$ cat config.mk
export PLATFORM = ihp-sg13g2
export DESIGN_NAME = alu_2bit
export DESIGN_NICKNAME = d
export VERILOG_FILES = /design/src/rtl/alu_2bit.sv
export SDC_FILE = /design/constraint.sdc
export NUM_CORES = 1
export LEC_CHECK = 0
export ABC_AREA = 1
export BUFFER_PORTS_ARGS = -buffer_cell sg13g2_buf_4
export CAP_MARGIN = 10
export CORE_AREA = 18 18 81 84
export CTS_CLUSTER_SIZE = 6
export DETAILED_ROUTE_END_ITERATION = 8
export DIE_AREA = 0 0 99 102
export PLACE_DENSITY = 0.37
export SLEW_MARGIN = 10
export SYNTH_ARGS = -nofsm -noshare
export SYNTH_HDL_FRONTEND = slang
export SYNTH_SLANG_ARGS = --single-unit
$ cat constraint.sdc
create_clock -name clk -period 1.4 [get_ports clk]
set_clock_uncertainty 0.05 [all_clocks]
set_input_delay 0.21 -clock clk [delete_from_list [all_inputs] [get_ports clk]]
set_output_delay 0.21 -clock clk [all_outputs]
set_load 0.03 [all_outputs]
$ cat src/rtl/alu_2bit.sv
// alu_2bit: two-bit arithmetic/logic unit with zero and carry/borrow flags.
// The result and flags are available combinationally and also through a
// register stage with a capture enable and an asynchronous active-high reset.
// Build option: define ALU_DIV_EN to include the divider on OP 011. Without it,
// OP 011 returns out = 00, z = 1, c = 0 and no divider is built.
module alu_2bit (
  input  logic       clk,
  input  logic       rst,
  input  logic [1:0] A,
  input  logic [1:0] B,
  input  logic [2:0] OP,
  input  logic       en,
  output logic [1:0] out,
  output logic       z,
  output logic       c,
  output logic [1:0] out_q,
  output logic       z_q,
  output logic       c_q
);

  typedef enum logic [2:0] {
    OP_ADD = 3'b000,
    OP_SUB = 3'b001,
    OP_MUL = 3'b010,
    OP_DIV = 3'b011,
    OP_AND = 3'b100,
    OP_OR  = 3'b101,
    OP_XOR = 3'b110,
    OP_NOT = 3'b111
  } op_e;

  op_e        op;
  logic [1:0] res;
  logic       cy;

  assign op = op_e'(OP);

  // Result and carry/borrow/error flag for the selected operation
  always_comb begin
    res = '0;
    cy  = 1'b0;
    case (op)
      OP_ADD: {cy, res} = {1'b0, A} + {1'b0, B};
      OP_SUB: begin
        res = A - B;
        cy  = (A < B);
      end
      // 2-bit context keeps only the low product bits
      OP_MUL: res = A * B;
      OP_DIV: begin
`ifdef ALU_DIV_EN
        if (B == 2'b00) begin
          res = '1;
          cy  = 1'b1;
        end else begin
          res = A / B;
        end
`else
        res = '0;
`endif
      end
      OP_AND: res = A & B;
      OP_OR:  res = A | B;
      OP_XOR: res = A ^ B;
      OP_NOT: res = ~A;
      default: begin
        res = '0;
        cy  = 1'b0;
      end
    endcase
  end

  assign out = res;
  assign z   = (res == 2'b00);
  assign c   = cy;

  // Registered copy of result and flags; reset clears, en gates capture
  always_ff @(posedge clk or posedge rst) begin
    if (rst) begin
      out_q <= '0;
      z_q   <= 1'b0;
      c_q   <= 1'b0;
    end else if (en) begin
      out_q <= out;
      z_q   <= z;
      c_q   <= c;
    end
  end

endmodule

==> results of run 1 <==
## sequential cells by signal (all words and copies together) (netlist names)
register  flops
z_q           1
c_q           1
out_q         2
## synth_stat cells
| master | number |
|---|---|
| sg13g2_nand3_1 | 7 |
| sg13g2_nor2b_1 | 1 |
| sg13g2_xor2_1 | 1 |
| sg13g2_a21oi_1 | 4 |
| sg13g2_nand2_2 | 3 |
| sg13g2_dfrbpq_1 | 4 |
| sg13g2_xnor2_1 | 2 |
| sg13g2_inv_1 | 9 |
| sg13g2_nor3_1 | 2 |
| sg13g2_nand4_1 | 2 |
| sg13g2_nand2b_2 | 1 |
| sg13g2_nor2_2 | 4 |
| sg13g2_mux2_1 | 1 |
| sg13g2_nor2_1 | 7 |
| sg13g2_inv_2 | 2 |
| sg13g2_nand2_1 | 19 |
| sg13g2_o21ai_1 | 1 |
| sg13g2_nand2b_1 | 2 |
## worst max-delay path, cell delays in order
cell,delay (ps)
sg13g2_buf_4,80
sg13g2_nand2_1,100
sg13g2_inv_1,90
sg13g2_nand2_1,80
sg13g2_nand3_1,60
sg13g2_nand2_2,60
sg13g2_nor2_2,90
sg13g2_inv_2,40
sg13g2_nor2_1,60
sg13g2_buf_4,120
## through the flow
stage	instances	worst slack [ps]	area (um^2)	hold slack, ps	power, mW
global route	92	58.6	1050	206	0.403
detailed placement	89	148	1020	239	0.314
finish	92	164	1050	203	0.382
CTS	92	147	1050	201	0.386
global placement	89	148	1020	240	0.315
floorplan	72	220	777	236	0.249
## where the power goes
group | internal [mW] | switching, mW | total (mW)
Clock | 0.0418 | 0.0298 | 0.0718
Sequential | 0.171 | 0.00431 | 0.175
Combinational | 0.0600 | 0.0754 | 0.135
Total | 0.272 | 0.110 | 0.382
## area by class of cell
class | instances | area (um^2)
Inverter | 11 | 63.5
Timing Repair Buffer | 17 | 247
Clock buffer | 3 | 27.2
Sequential cell | 4 | 196
Multi-Input combinational cell | 57 | 517
Fill cell | 292 | 2960
## per-layer routing
metal / routed length [um] / share of wire / vias up
Metal3: 871 / 0.48 / 2
Metal5: 0 / 0 / -
Metal2: 934 / 0.52 / 207
Metal4: 5 / 0.0028 / 0
Metal1: - / - / 270
## logic make-up after synthesis
| kind of cell | share of synthesized area |
|---|---|
| simple gates | 0.528 |
| buf+inv | 0.0818 |
| compound gates | 0.0584 |
| flops | 0.252 |
| xor+xnor | 0.0561 |
| mux | 0.0234 |
## final timing paths
path / from / end / slack [ps] / cells after the start
min: en / out_q[1]$_DFFE_PP0P_ / 200 / 2
min in group asynchronous: rst / out_q[0]$_DFFE_PP0P_ / 310 / 2
max: A[0] / z / 160 / 10
max in group asynchronous: rst / out_q[1]$_DFFE_PP0P_ / 970 / 2
max reg2reg: out_q[0]$_DFFE_PP0P_ / out_q[0]$_DFFE_PP0P_ / 930 / 2
min reg2reg: z_q$_DFFE_PP0P_ / z_q$_DFFE_PP0P_ / 250 / 2
==> out/qor.yml, run 1 <==
ctsLongestPathBuffers: 2
floorplan.tapcells: 0
use_metal3: 0.0435
grtUsagemetal2: 0.0701
groute.usage.overall: 0.0277
outcome: "finished, final reports clean"
setup_total_negative_slack_ps: 0
power_leakage_nw: 188
vdd_drop_max_uv: 499
drt_wl_total_mm: 1.81
initial_utilization: 0.194
wire_length_of_the_first_global_routing_pass_mm: 3.05
postLayoutCoreUtil: 0.262
post-route-drc-count: 0
vias: 479
detail-route-antenna-nets: 0
synthesized_area_per_cell_um2: 10.8
synthCells: 72
post_cts.repair.setup_buffers: 0
pwr_density_cell_nw_per_um2: 364
period_utilisation_layout: 0.883
synthToLayoutAreaGrowth_pct: 35.3
fp.dieW_um: 99
critPathLaunchType: "input pin"
yosys.cell_types.count: 18
drive_above_1_share: 0.326
setup.worst_path.end_class: "output port"
synth_seq_area_share: 0.252
syn-cell-area_um2: 777
port-buffer-count: 17
grt_antenna_before_repair: 0
slew_headroom: 0.943
timing.final.crit_period_ps: 1240
gp_congestion: 0.509
hold_viol_final: 0
max_freq_ghz: 0.809
critPathMaxFanout: 4
floorplan.rows: 17
final_cell_mix: "19 x sg13g2_nand2_1, 17 x sg13g2_buf_4, 9 x sg13g2_inv_1"
insertion_delay_ps: 140
rsz0062_at_grt: "no"
grt_start_max_net_pins: 8
global_route.usage.metal4: 0
mappedNetlistNets: 82
globalRoute.totalOverflow: 0
synth_top_area_frac: 0.252
clk_transition_reported_paths_ps: 30
worstHoldPathType: "in2reg"
cts_root_buffer: "sg13g2_buf_2"
total_i_o_pin_count: 18
crit_required_ps: 1140
core-area_um2: 4010
ys_ff_latch: 4
tritoncts: "done"
final-setup-viol-count: 0
number_of_global_route_vias_before_repair: 519
max-cap-violations: 0
avgRoutedWirePerCell_um: 19.7
cts_resized: 0
top_usage_layer: "Metal2"
max_fanout_violation_count: 0
detailedRoute.firstIterationViolations: 8
slew_viol_final: 0
dpl.hpwl_mm: 1.54
synth_top_cells_by_area: "sg13g2_dfrbpq_1 25%, sg13g2_nand2_1 18%, sg13g2_nand3_1 8.2%"
total_cts_buffers: 3
cts-htree-levels: 1
vias_per_cell: 5.21
num_antenna_cells: 0
mostFrequentLayoutCell: "sg13g2_nand2_1"
yosysTopAreaCell: "sg13g2_dfrbpq_1"
postCtsHoldBufs: 0
type_of_the_worst_setup_path: "in2out"
yosys_warning_total: 1
cts.sink_count: 4
drt_first_pass_iters: 4
dieArea_um2: 10100
chipHeight_um: 102
fin_nets: 104
worstPathArrival_ps: 980
max_slew.worst_pin.slew_ps: 143
Note: power is estimated with default switching activity, not from simulation.
==> run 2, diff against run 1 <==
- BUFFER_PORTS_ARGS: -buffer_cell sg13g2_buf_4 -> -buffer_cell sg13g2_buf_2
==> run 2 against run 1 <==
Die area did not move. Global-route usage barely moved. Maximum frequency fell by 1.5%. Largest cell class unchanged. Critical path depth did not move. Total power fell by 4.2%.
==> out/qor.yml, run 2 (synthesis results as in run 1) <==
port-buffer-count: 17  # unchanged
vdd_drop_max_uv: 1080  # was 499 uV
placed_area_um2: 931  # was 1020 um^2
cp_cell_sequence: "buf_2 -> inv_1 -> nand2_2 -> nand2_1 -> nand2_1 -> nand2_1 -> a21oi_1 -> inv_1 -> nor2_1 -> buf_2"  # was buf_4 -> nand2_1 -> inv_1 -> nand2_1 -> nand3_1 -> nand2_2 -> nor2_2 -> inv_2 -> nor2_1 -> buf_4
worstHoldPathCells: 2  # unchanged
vias_per_cell: 5.12  # was 5.21
cts-htree-levels: 1  # unchanged
path_common_cell: "sg13g2_nand2_1"
cts_root_buffer: "sg13g2_buf_2"  # unchanged
largest-register: "out_q"  # unchanged
dpl.hpwl_mm: 1.53  # was 1.54 mm
total_i_o_pin_count: 18  # unchanged
hold_path_startpoint: "en"  # unchanged
tritoncts: "done"  # unchanged
fin_nets: 104  # unchanged
mostFrequentLayoutCell: "sg13g2_buf_2"  # was sg13g2_nand2_1
critPathLaunchType: "input pin"  # unchanged
final_cell_mix: "20 x sg13g2_buf_2, 19 x sg13g2_nand2_1, 9 x sg13g2_inv_1"  # was 19 x sg13g2_nand2_1, 17 x sg13g2_buf_4, 9 x sg13g2_inv_1
final-setup-viol-count: 0  # unchanged
critPathMaxFanout: 6  # was 4
wire_length_of_the_first_global_routing_pass_mm: 2.99  # was 3.05 mm
setup_total_negative_slack_ps: 0  # unchanged
ctsLongestPathBuffers: 2  # unchanged
flip_flop_count_of_the_largest_register_all_copies_and_words_added: 2  # unchanged
worstHoldPathType: "in2reg"  # unchanged
fp.dieW_um: 99  # unchanged
floorplan.rows: 17  # unchanged
power.total_mw: 0.366  # was 0.382 mW
grt_antenna_before_repair: 0  # unchanged
cts_resized: 0  # unchanged
insertion_delay_ps: 140  # about the same
avgRoutedWirePerCell_um: 20.1  # was 19.7 um
drt_wl_total_mm: 1.85  # was 1.81 mm
critical-path-top-delay-family: "buffers and inverters"  # was simple AND/OR/NAND/NOR gates
detail-route-antenna-nets: 0  # unchanged
number_of_global_route_vias_before_repair: 505  # was 519
crit_start: "OP[1]"  # was A[0]
rsz0062_at_grt: "no"  # unchanged
top_regs: "out_q x2, c_q x1, z_q x1"  # unchanged
max_freq_ghz: 0.797  # was 0.809 GHz
crit_required_ps: 1140  # about the same
max-cap-violations: 0  # unchanged
holdWs_ps: 217  # was 203 ps
total_cts_buffers: 3  # unchanged
drt_first_pass_iters: 4  # unchanged
timing.critical_path.slowest_stage_cell: "sg13g2_a21oi_1"  # was sg13g2_buf_4
gp_congestion: 0.510  # was 0.509
clk_transition_reported_paths_ps: 30  # about the same
groute.usage.overall: 0.0274  # was 0.0277
setup.worst_path.end_class: "output port"  # unchanged
cts.sink_count: 4  # unchanged
core-area_um2: 4010  # unchanged
slew_viol_final: 0  # unchanged
outcome: "finished, final reports clean"  # unchanged
post-route-drc-count: 0  # unchanged
initial_utilization: 0.194  # unchanged
type_of_the_worst_setup_path: "in2out"  # unchanged
num_antenna_cells: 0  # unchanged
max_fanout_violation_count: 0  # unchanged
dieArea_um2: 10100  # unchanged
critPathMaxStageDelay_ps: 130  # was 120 ps
pwr_density_cell_nw_per_um2: 382  # was 364 nW/um^2
vias: 471  # was 479
chipHeight_um: 102  # unchanged
synthToLayoutAreaGrowth_pct: 23.4  # was 35.3%
period_utilisation_layout: 0.896  # was 0.883
fillCellCount: 310  # was 292
final.setup.worst_slack_ps: 145  # was 164 ps
max_slew.worst_pin.slew_ps: 151  # was 143 ps
slew_headroom: 0.940  # was 0.943
dp_slack_ps: 137  # was 148 ps
timing.final.crit_period_ps: 1250  # was 1240 ps
critical_path_cell_count: 10  # unchanged
postCtsHoldBufs: 0  # unchanged
post_cts.repair.setup_buffers: 0  # unchanged
detailedRoute.firstIterationViolations: 27  # was 8
floorplan.tapcells: 0  # unchanged
crit-reg2reg-launch: "out_q[0]$_DFFE_PP0P_"  # unchanged
worstPathArrival_ps: 990  # was 980 ps
globalRoute.totalOverflow: 0  # unchanged
timing.reg2reg.worst_path_depth: 2  # unchanged
design_area_um2: 958  # was 1050 um^2
power_leakage_nw: 190  # was 188 nW
critPathBufInv: 4  # unchanged
hold_viol_final: 0  # unchanged
grt_start_max_net_pins: 8  # unchanged
drive_above_1_share: 0.326  # unchanged
-- run 2: cell count changes in the layout (fill, tap and decap cells not counted) --
cell and delta:
sg13g2_buf_2 +17, sg13g2_buf_4 -17
-- run 2: worst paths after layout --
path / endpoint / slack, ps
min in group asynchronous: out_q[1]$_DFFE_PP0P_ / 290
setup / recovery: z / 150
hold / removal: out_q[1]$_DFFE_PP0P_ / 220
setup reg to reg: out_q[0]$_DFFE_PP0P_ / 950
max in group asynchronous: out_q[0]$_DFFE_PP0P_ / 990
hold reg to reg: z_q$_DFFE_PP0P_ / 240
-- run 2: layer usage --
| metal | wire (um) | part of all wire | track usage |
|---|---|---|---|
| Metal5 | 0 | 0 | 0 |
| Metal4 | 5 | 0.0027 | 0 |
| Metal3 | 841 | 0.45 | 0.0416 |
| Metal2 | 1000 | 0.54 | 0.0710 |
-- run 2: per-stage QoR --
stage | std cells | utilization
CTS | 92 | 0.239
global route | 92 | 0.239
floorplan | 72 | -
detailed placement | 89 | 0.232
global placement | 89 | 0.232
finish | 92 | 0.239
-- run 2: layout make-up --
type | instances | area (um^2) | area share
clock buffer | 3 | 27.2 | 0.0284
inverter | 11 | 63.5 | 0.0663
multi-input combinational | 57 | 517 | 0.540
sequential | 4 | 196 | 0.205
timing repair buffer | 17 | 154 | 0.161
-- run 2: worst reg2reg max path: stages (launching register included) --
cell and delay, ps:
sg13g2_dfrbpq_1 180, sg13g2_nor2_1 60, sg13g2_a21oi_1 40
-- run 2: power by group --
part / internal [mW] / switching [mW]
sequential: 0.171 / 0.00388
clock: 0.0418 / 0.0305
combinational: 0.0432 / 0.0760
total: 0.256 / 0.110
==> run 3, diff against run 2 <==
- ABC_AREA: 1 -> unset
- PLACE_DENSITY: 0.37 -> 0.36
==> run 3 against run 2 <==
Register-to-register slack about the same. Largest power group unchanged. Clock power down 2%. Cell area down 7.2%. Wire length down 8.9%. Critical endpoint unchanged. Synthesized area down 8.6%. Total power down 0.22%.
==> out/qor.yml, run 3 <==
ctsLongestPathBuffers: 2  # unchanged
drive_above_1_share: 0.280  # was 0.326
largest-register: "out_q"  # unchanged
yosys_warning_total: 1  # unchanged
synth_top_cells_by_count: "5 x sg13g2_nand2b_1, 5 x sg13g2_o21ai_1"  # was 19 x sg13g2_nand2_1, 9 x sg13g2_inv_1, 7 x sg13g2_nand3_1, 7 x sg13g2_nor2_1
dp_slack_ps: 89.2  # was 137 ps
yosysTopAreaCell: "sg13g2_dfrbpq_1"  # unchanged
tritoncts: "done"  # unchanged
floorplan.rows: 17  # unchanged
core-area_um2: 4010  # unchanged
postCtsHoldBufs: 0  # unchanged
timing.final.crit_period_ps: 1310  # was 1250 ps
total_i_o_pin_count: 18  # unchanged
place.detailed.instances: 72  # was 89
cts_root_buffer: "sg13g2_buf_2"  # unchanged
fp.dieW_um: 99  # unchanged
synthesized_area_per_cell_um2: 13.4  # was 10.8 um^2
post_cts.repair.setup_buffers: 0  # unchanged
vias_per_cell: 5.64  # was 5.12
chipHeight_um: 102  # unchanged
insertion_delay_ps: 140  # about the same
mostFrequentLayoutCell: "sg13g2_buf_2"  # unchanged
post-route-drc-count: 0  # unchanged
final_cell_mix: "20 x sg13g2_buf_2, 5 x sg13g2_o21ai_1, 5 x sg13g2_nand2b_1"  # was 20 x sg13g2_buf_2, 19 x sg13g2_nand2_1, 9 x sg13g2_inv_1
dieArea_um2: 10100  # unchanged
drt_first_pass_iters: 4  # unchanged
layout.cells.non_filler: 75  # was 92
pwr_density_cell_nw_per_um2: 411  # was 382 nW/um^2
num_antenna_cells: 0  # unchanged
max-cap-violations: 0  # unchanged
syn-cell-area_um2: 709  # was 777 um^2
port-buffer-count: 17  # unchanged
mappedNetlistNets: 63  # was 82
primary_flip_flop_cell_chosen_by_synthesis_mapping: "sg13g2_dfrbpq_1"  # unchanged
worstHoldPathType: "reg2reg"  # was in2reg
groute.usage.overall: 0.0245  # was 0.0274
cts_resized: 0  # unchanged
cts.sink_count: 4  # unchanged
synth_seq_area_share: 0.276  # was 0.252
final.setup.worst_slack_ps: 94.6  # was 145 ps
final-setup-viol-count: 0  # unchanged
slew_viol_final: 0  # unchanged
total_cts_buffers: 3  # unchanged
dpl.hpwl_mm: 1.38  # was 1.53 mm
slew_headroom: 0.918  # was 0.940
grt_start_max_net_pins: 9  # was 8
detail-route-antenna-nets: 0  # unchanged
synth_top_area_frac: 0.276  # was 0.252
yosys.cell_types.count: 20  # was 18
synthCells: 53  # was 72
avgRoutedWirePerCell_um: 22.5  # was 20.1 um
initial_utilization: 0.177  # was 0.194
worstPathArrival_ps: 1050  # was 990 ps
crit_required_ps: 1140  # about the same
fin_nets: 87  # was 104
number_of_global_route_vias_before_repair: 439  # was 505
floorplan.tapcells: 0  # unchanged
globalRoute.totalOverflow: 0  # unchanged
critPathMaxFanout: 8  # was 6
max_slew.worst_pin.slew_ps: 206  # was 151 ps
vdd_drop_max_uv: 355  # was 1080 uV
hold_viol_final: 0  # unchanged
power_leakage_nw: 197  # was 190 nW
setup.worst_path.end_class: "output port"  # unchanged
rsz0062_at_grt: "no"  # unchanged
type_of_the_worst_setup_path: "in2out"  # unchanged
grt_antenna_before_repair: 0  # unchanged
gp_congestion: 0.483  # was 0.510
drt_wl_total_mm: 1.69  # was 1.85 mm
cts-htree-levels: 1  # unchanged
top_regs: "out_q x2, c_q x1, z_q x1"  # unchanged
synthToLayoutAreaGrowth_pct: 25.3  # was 23.4%
vias: 423  # was 471
synth_top_cells_by_area: "sg13g2_dfrbpq_1 28%, sg13g2_mux2_1 7.7%, sg13g2_nand3b_1 7.2%"  # was sg13g2_dfrbpq_1 25%, sg13g2_nand2_1 18%, sg13g2_nand3_1 8.2%
critPathLaunchType: "input pin"  # unchanged
wire_length_of_the_first_global_routing_pass_mm: 2.62  # was 2.99 mm
ys_ff_latch: 4  # unchanged
outcome: "finished, final reports clean"  # unchanged
clk_transition_reported_paths_ps: 30  # about the same
setup_total_negative_slack_ps: 0  # unchanged
max_freq_ghz: 0.766  # was 0.797 GHz
flip_flop_count_of_the_largest_register_all_copies_and_words_added: 2  # unchanged
power.total_mw: 0.365  # was 0.366 mW
detailedRoute.firstIterationViolations: 27  # unchanged
max_fanout_violation_count: 0  # unchanged
period_utilisation_layout: 0.932  # was 0.896
## run 3: area by class of cell
cell class,instances,area (um^2)
fillers,295,3120
multi-input cells,45,472
flip-flops and latches,4,196
repair buffers,20,176
clock buffers,3,27.2
inverters,3,18.1
## run 3: stage by stage
stage | hold slack (ps) | util | cell area, um^2
final | 240 | 0.222 | 889
after global routing | 249 | 0.222 | 889
after CTS | 241 | 0.222 | 889
after detailed placement | 231 | 0.215 | 862
after global placement | 234 | 0.215 | 862
after floorplan | 269 | - | 709
## run 3: critical path, cell delays in order
cell	delay, ps
sg13g2_buf_2	100
sg13g2_a21oi_1	80
sg13g2_or4_1	190
sg13g2_a221oi_1	150
sg13g2_nand3b_1	140
sg13g2_nor2_1	50
sg13g2_buf_2	120
## run 3: cells by family after synthesis
kind of cell | share of synthesized area
AO/OA/AOI/OAI | 0.179
AND/OR/NAND/NOR | 0.368
buffers and inverters | 0.0588
flip-flops | 0.276
XOR/XNOR | 0.0409
multiplexers | 0.0767
## run 3: layer usage
metal   up-vias  wire length, um  global-route usage
Metal1      234                -                   -
Metal5        -                0                   0
Metal3        4              874              0.0416
Metal2      185              803              0.0578
Metal4        0                8                   0
## run 3: where the power goes
group	internal [mW]	switching, mW
Sequential	0.173	0.00452
Combinational	0.0494	0.0673
Clock	0.0418	0.0291
Total	0.264	0.101
## run 3: path summary, 6_finish.rpt
check	startpoint	end	slack (ps)	cells after the start
min in group asynchronous	rst	c_q$_DFFE_PP0P_	290	2
hold reg to reg	z_q$_DFFE_PP0P_	z_q$_DFFE_PP0P_	240	2
hold / removal	z_q$_DFFE_PP0P_	z_q$_DFFE_PP0P_	240	2
setup reg to reg	z_q$_DFFE_PP0P_	z_q$_DFFE_PP0P_	940	2
max in group asynchronous	rst	z_q$_DFFE_PP0P_	980	2
setup / recovery	B[0]	z	90	7
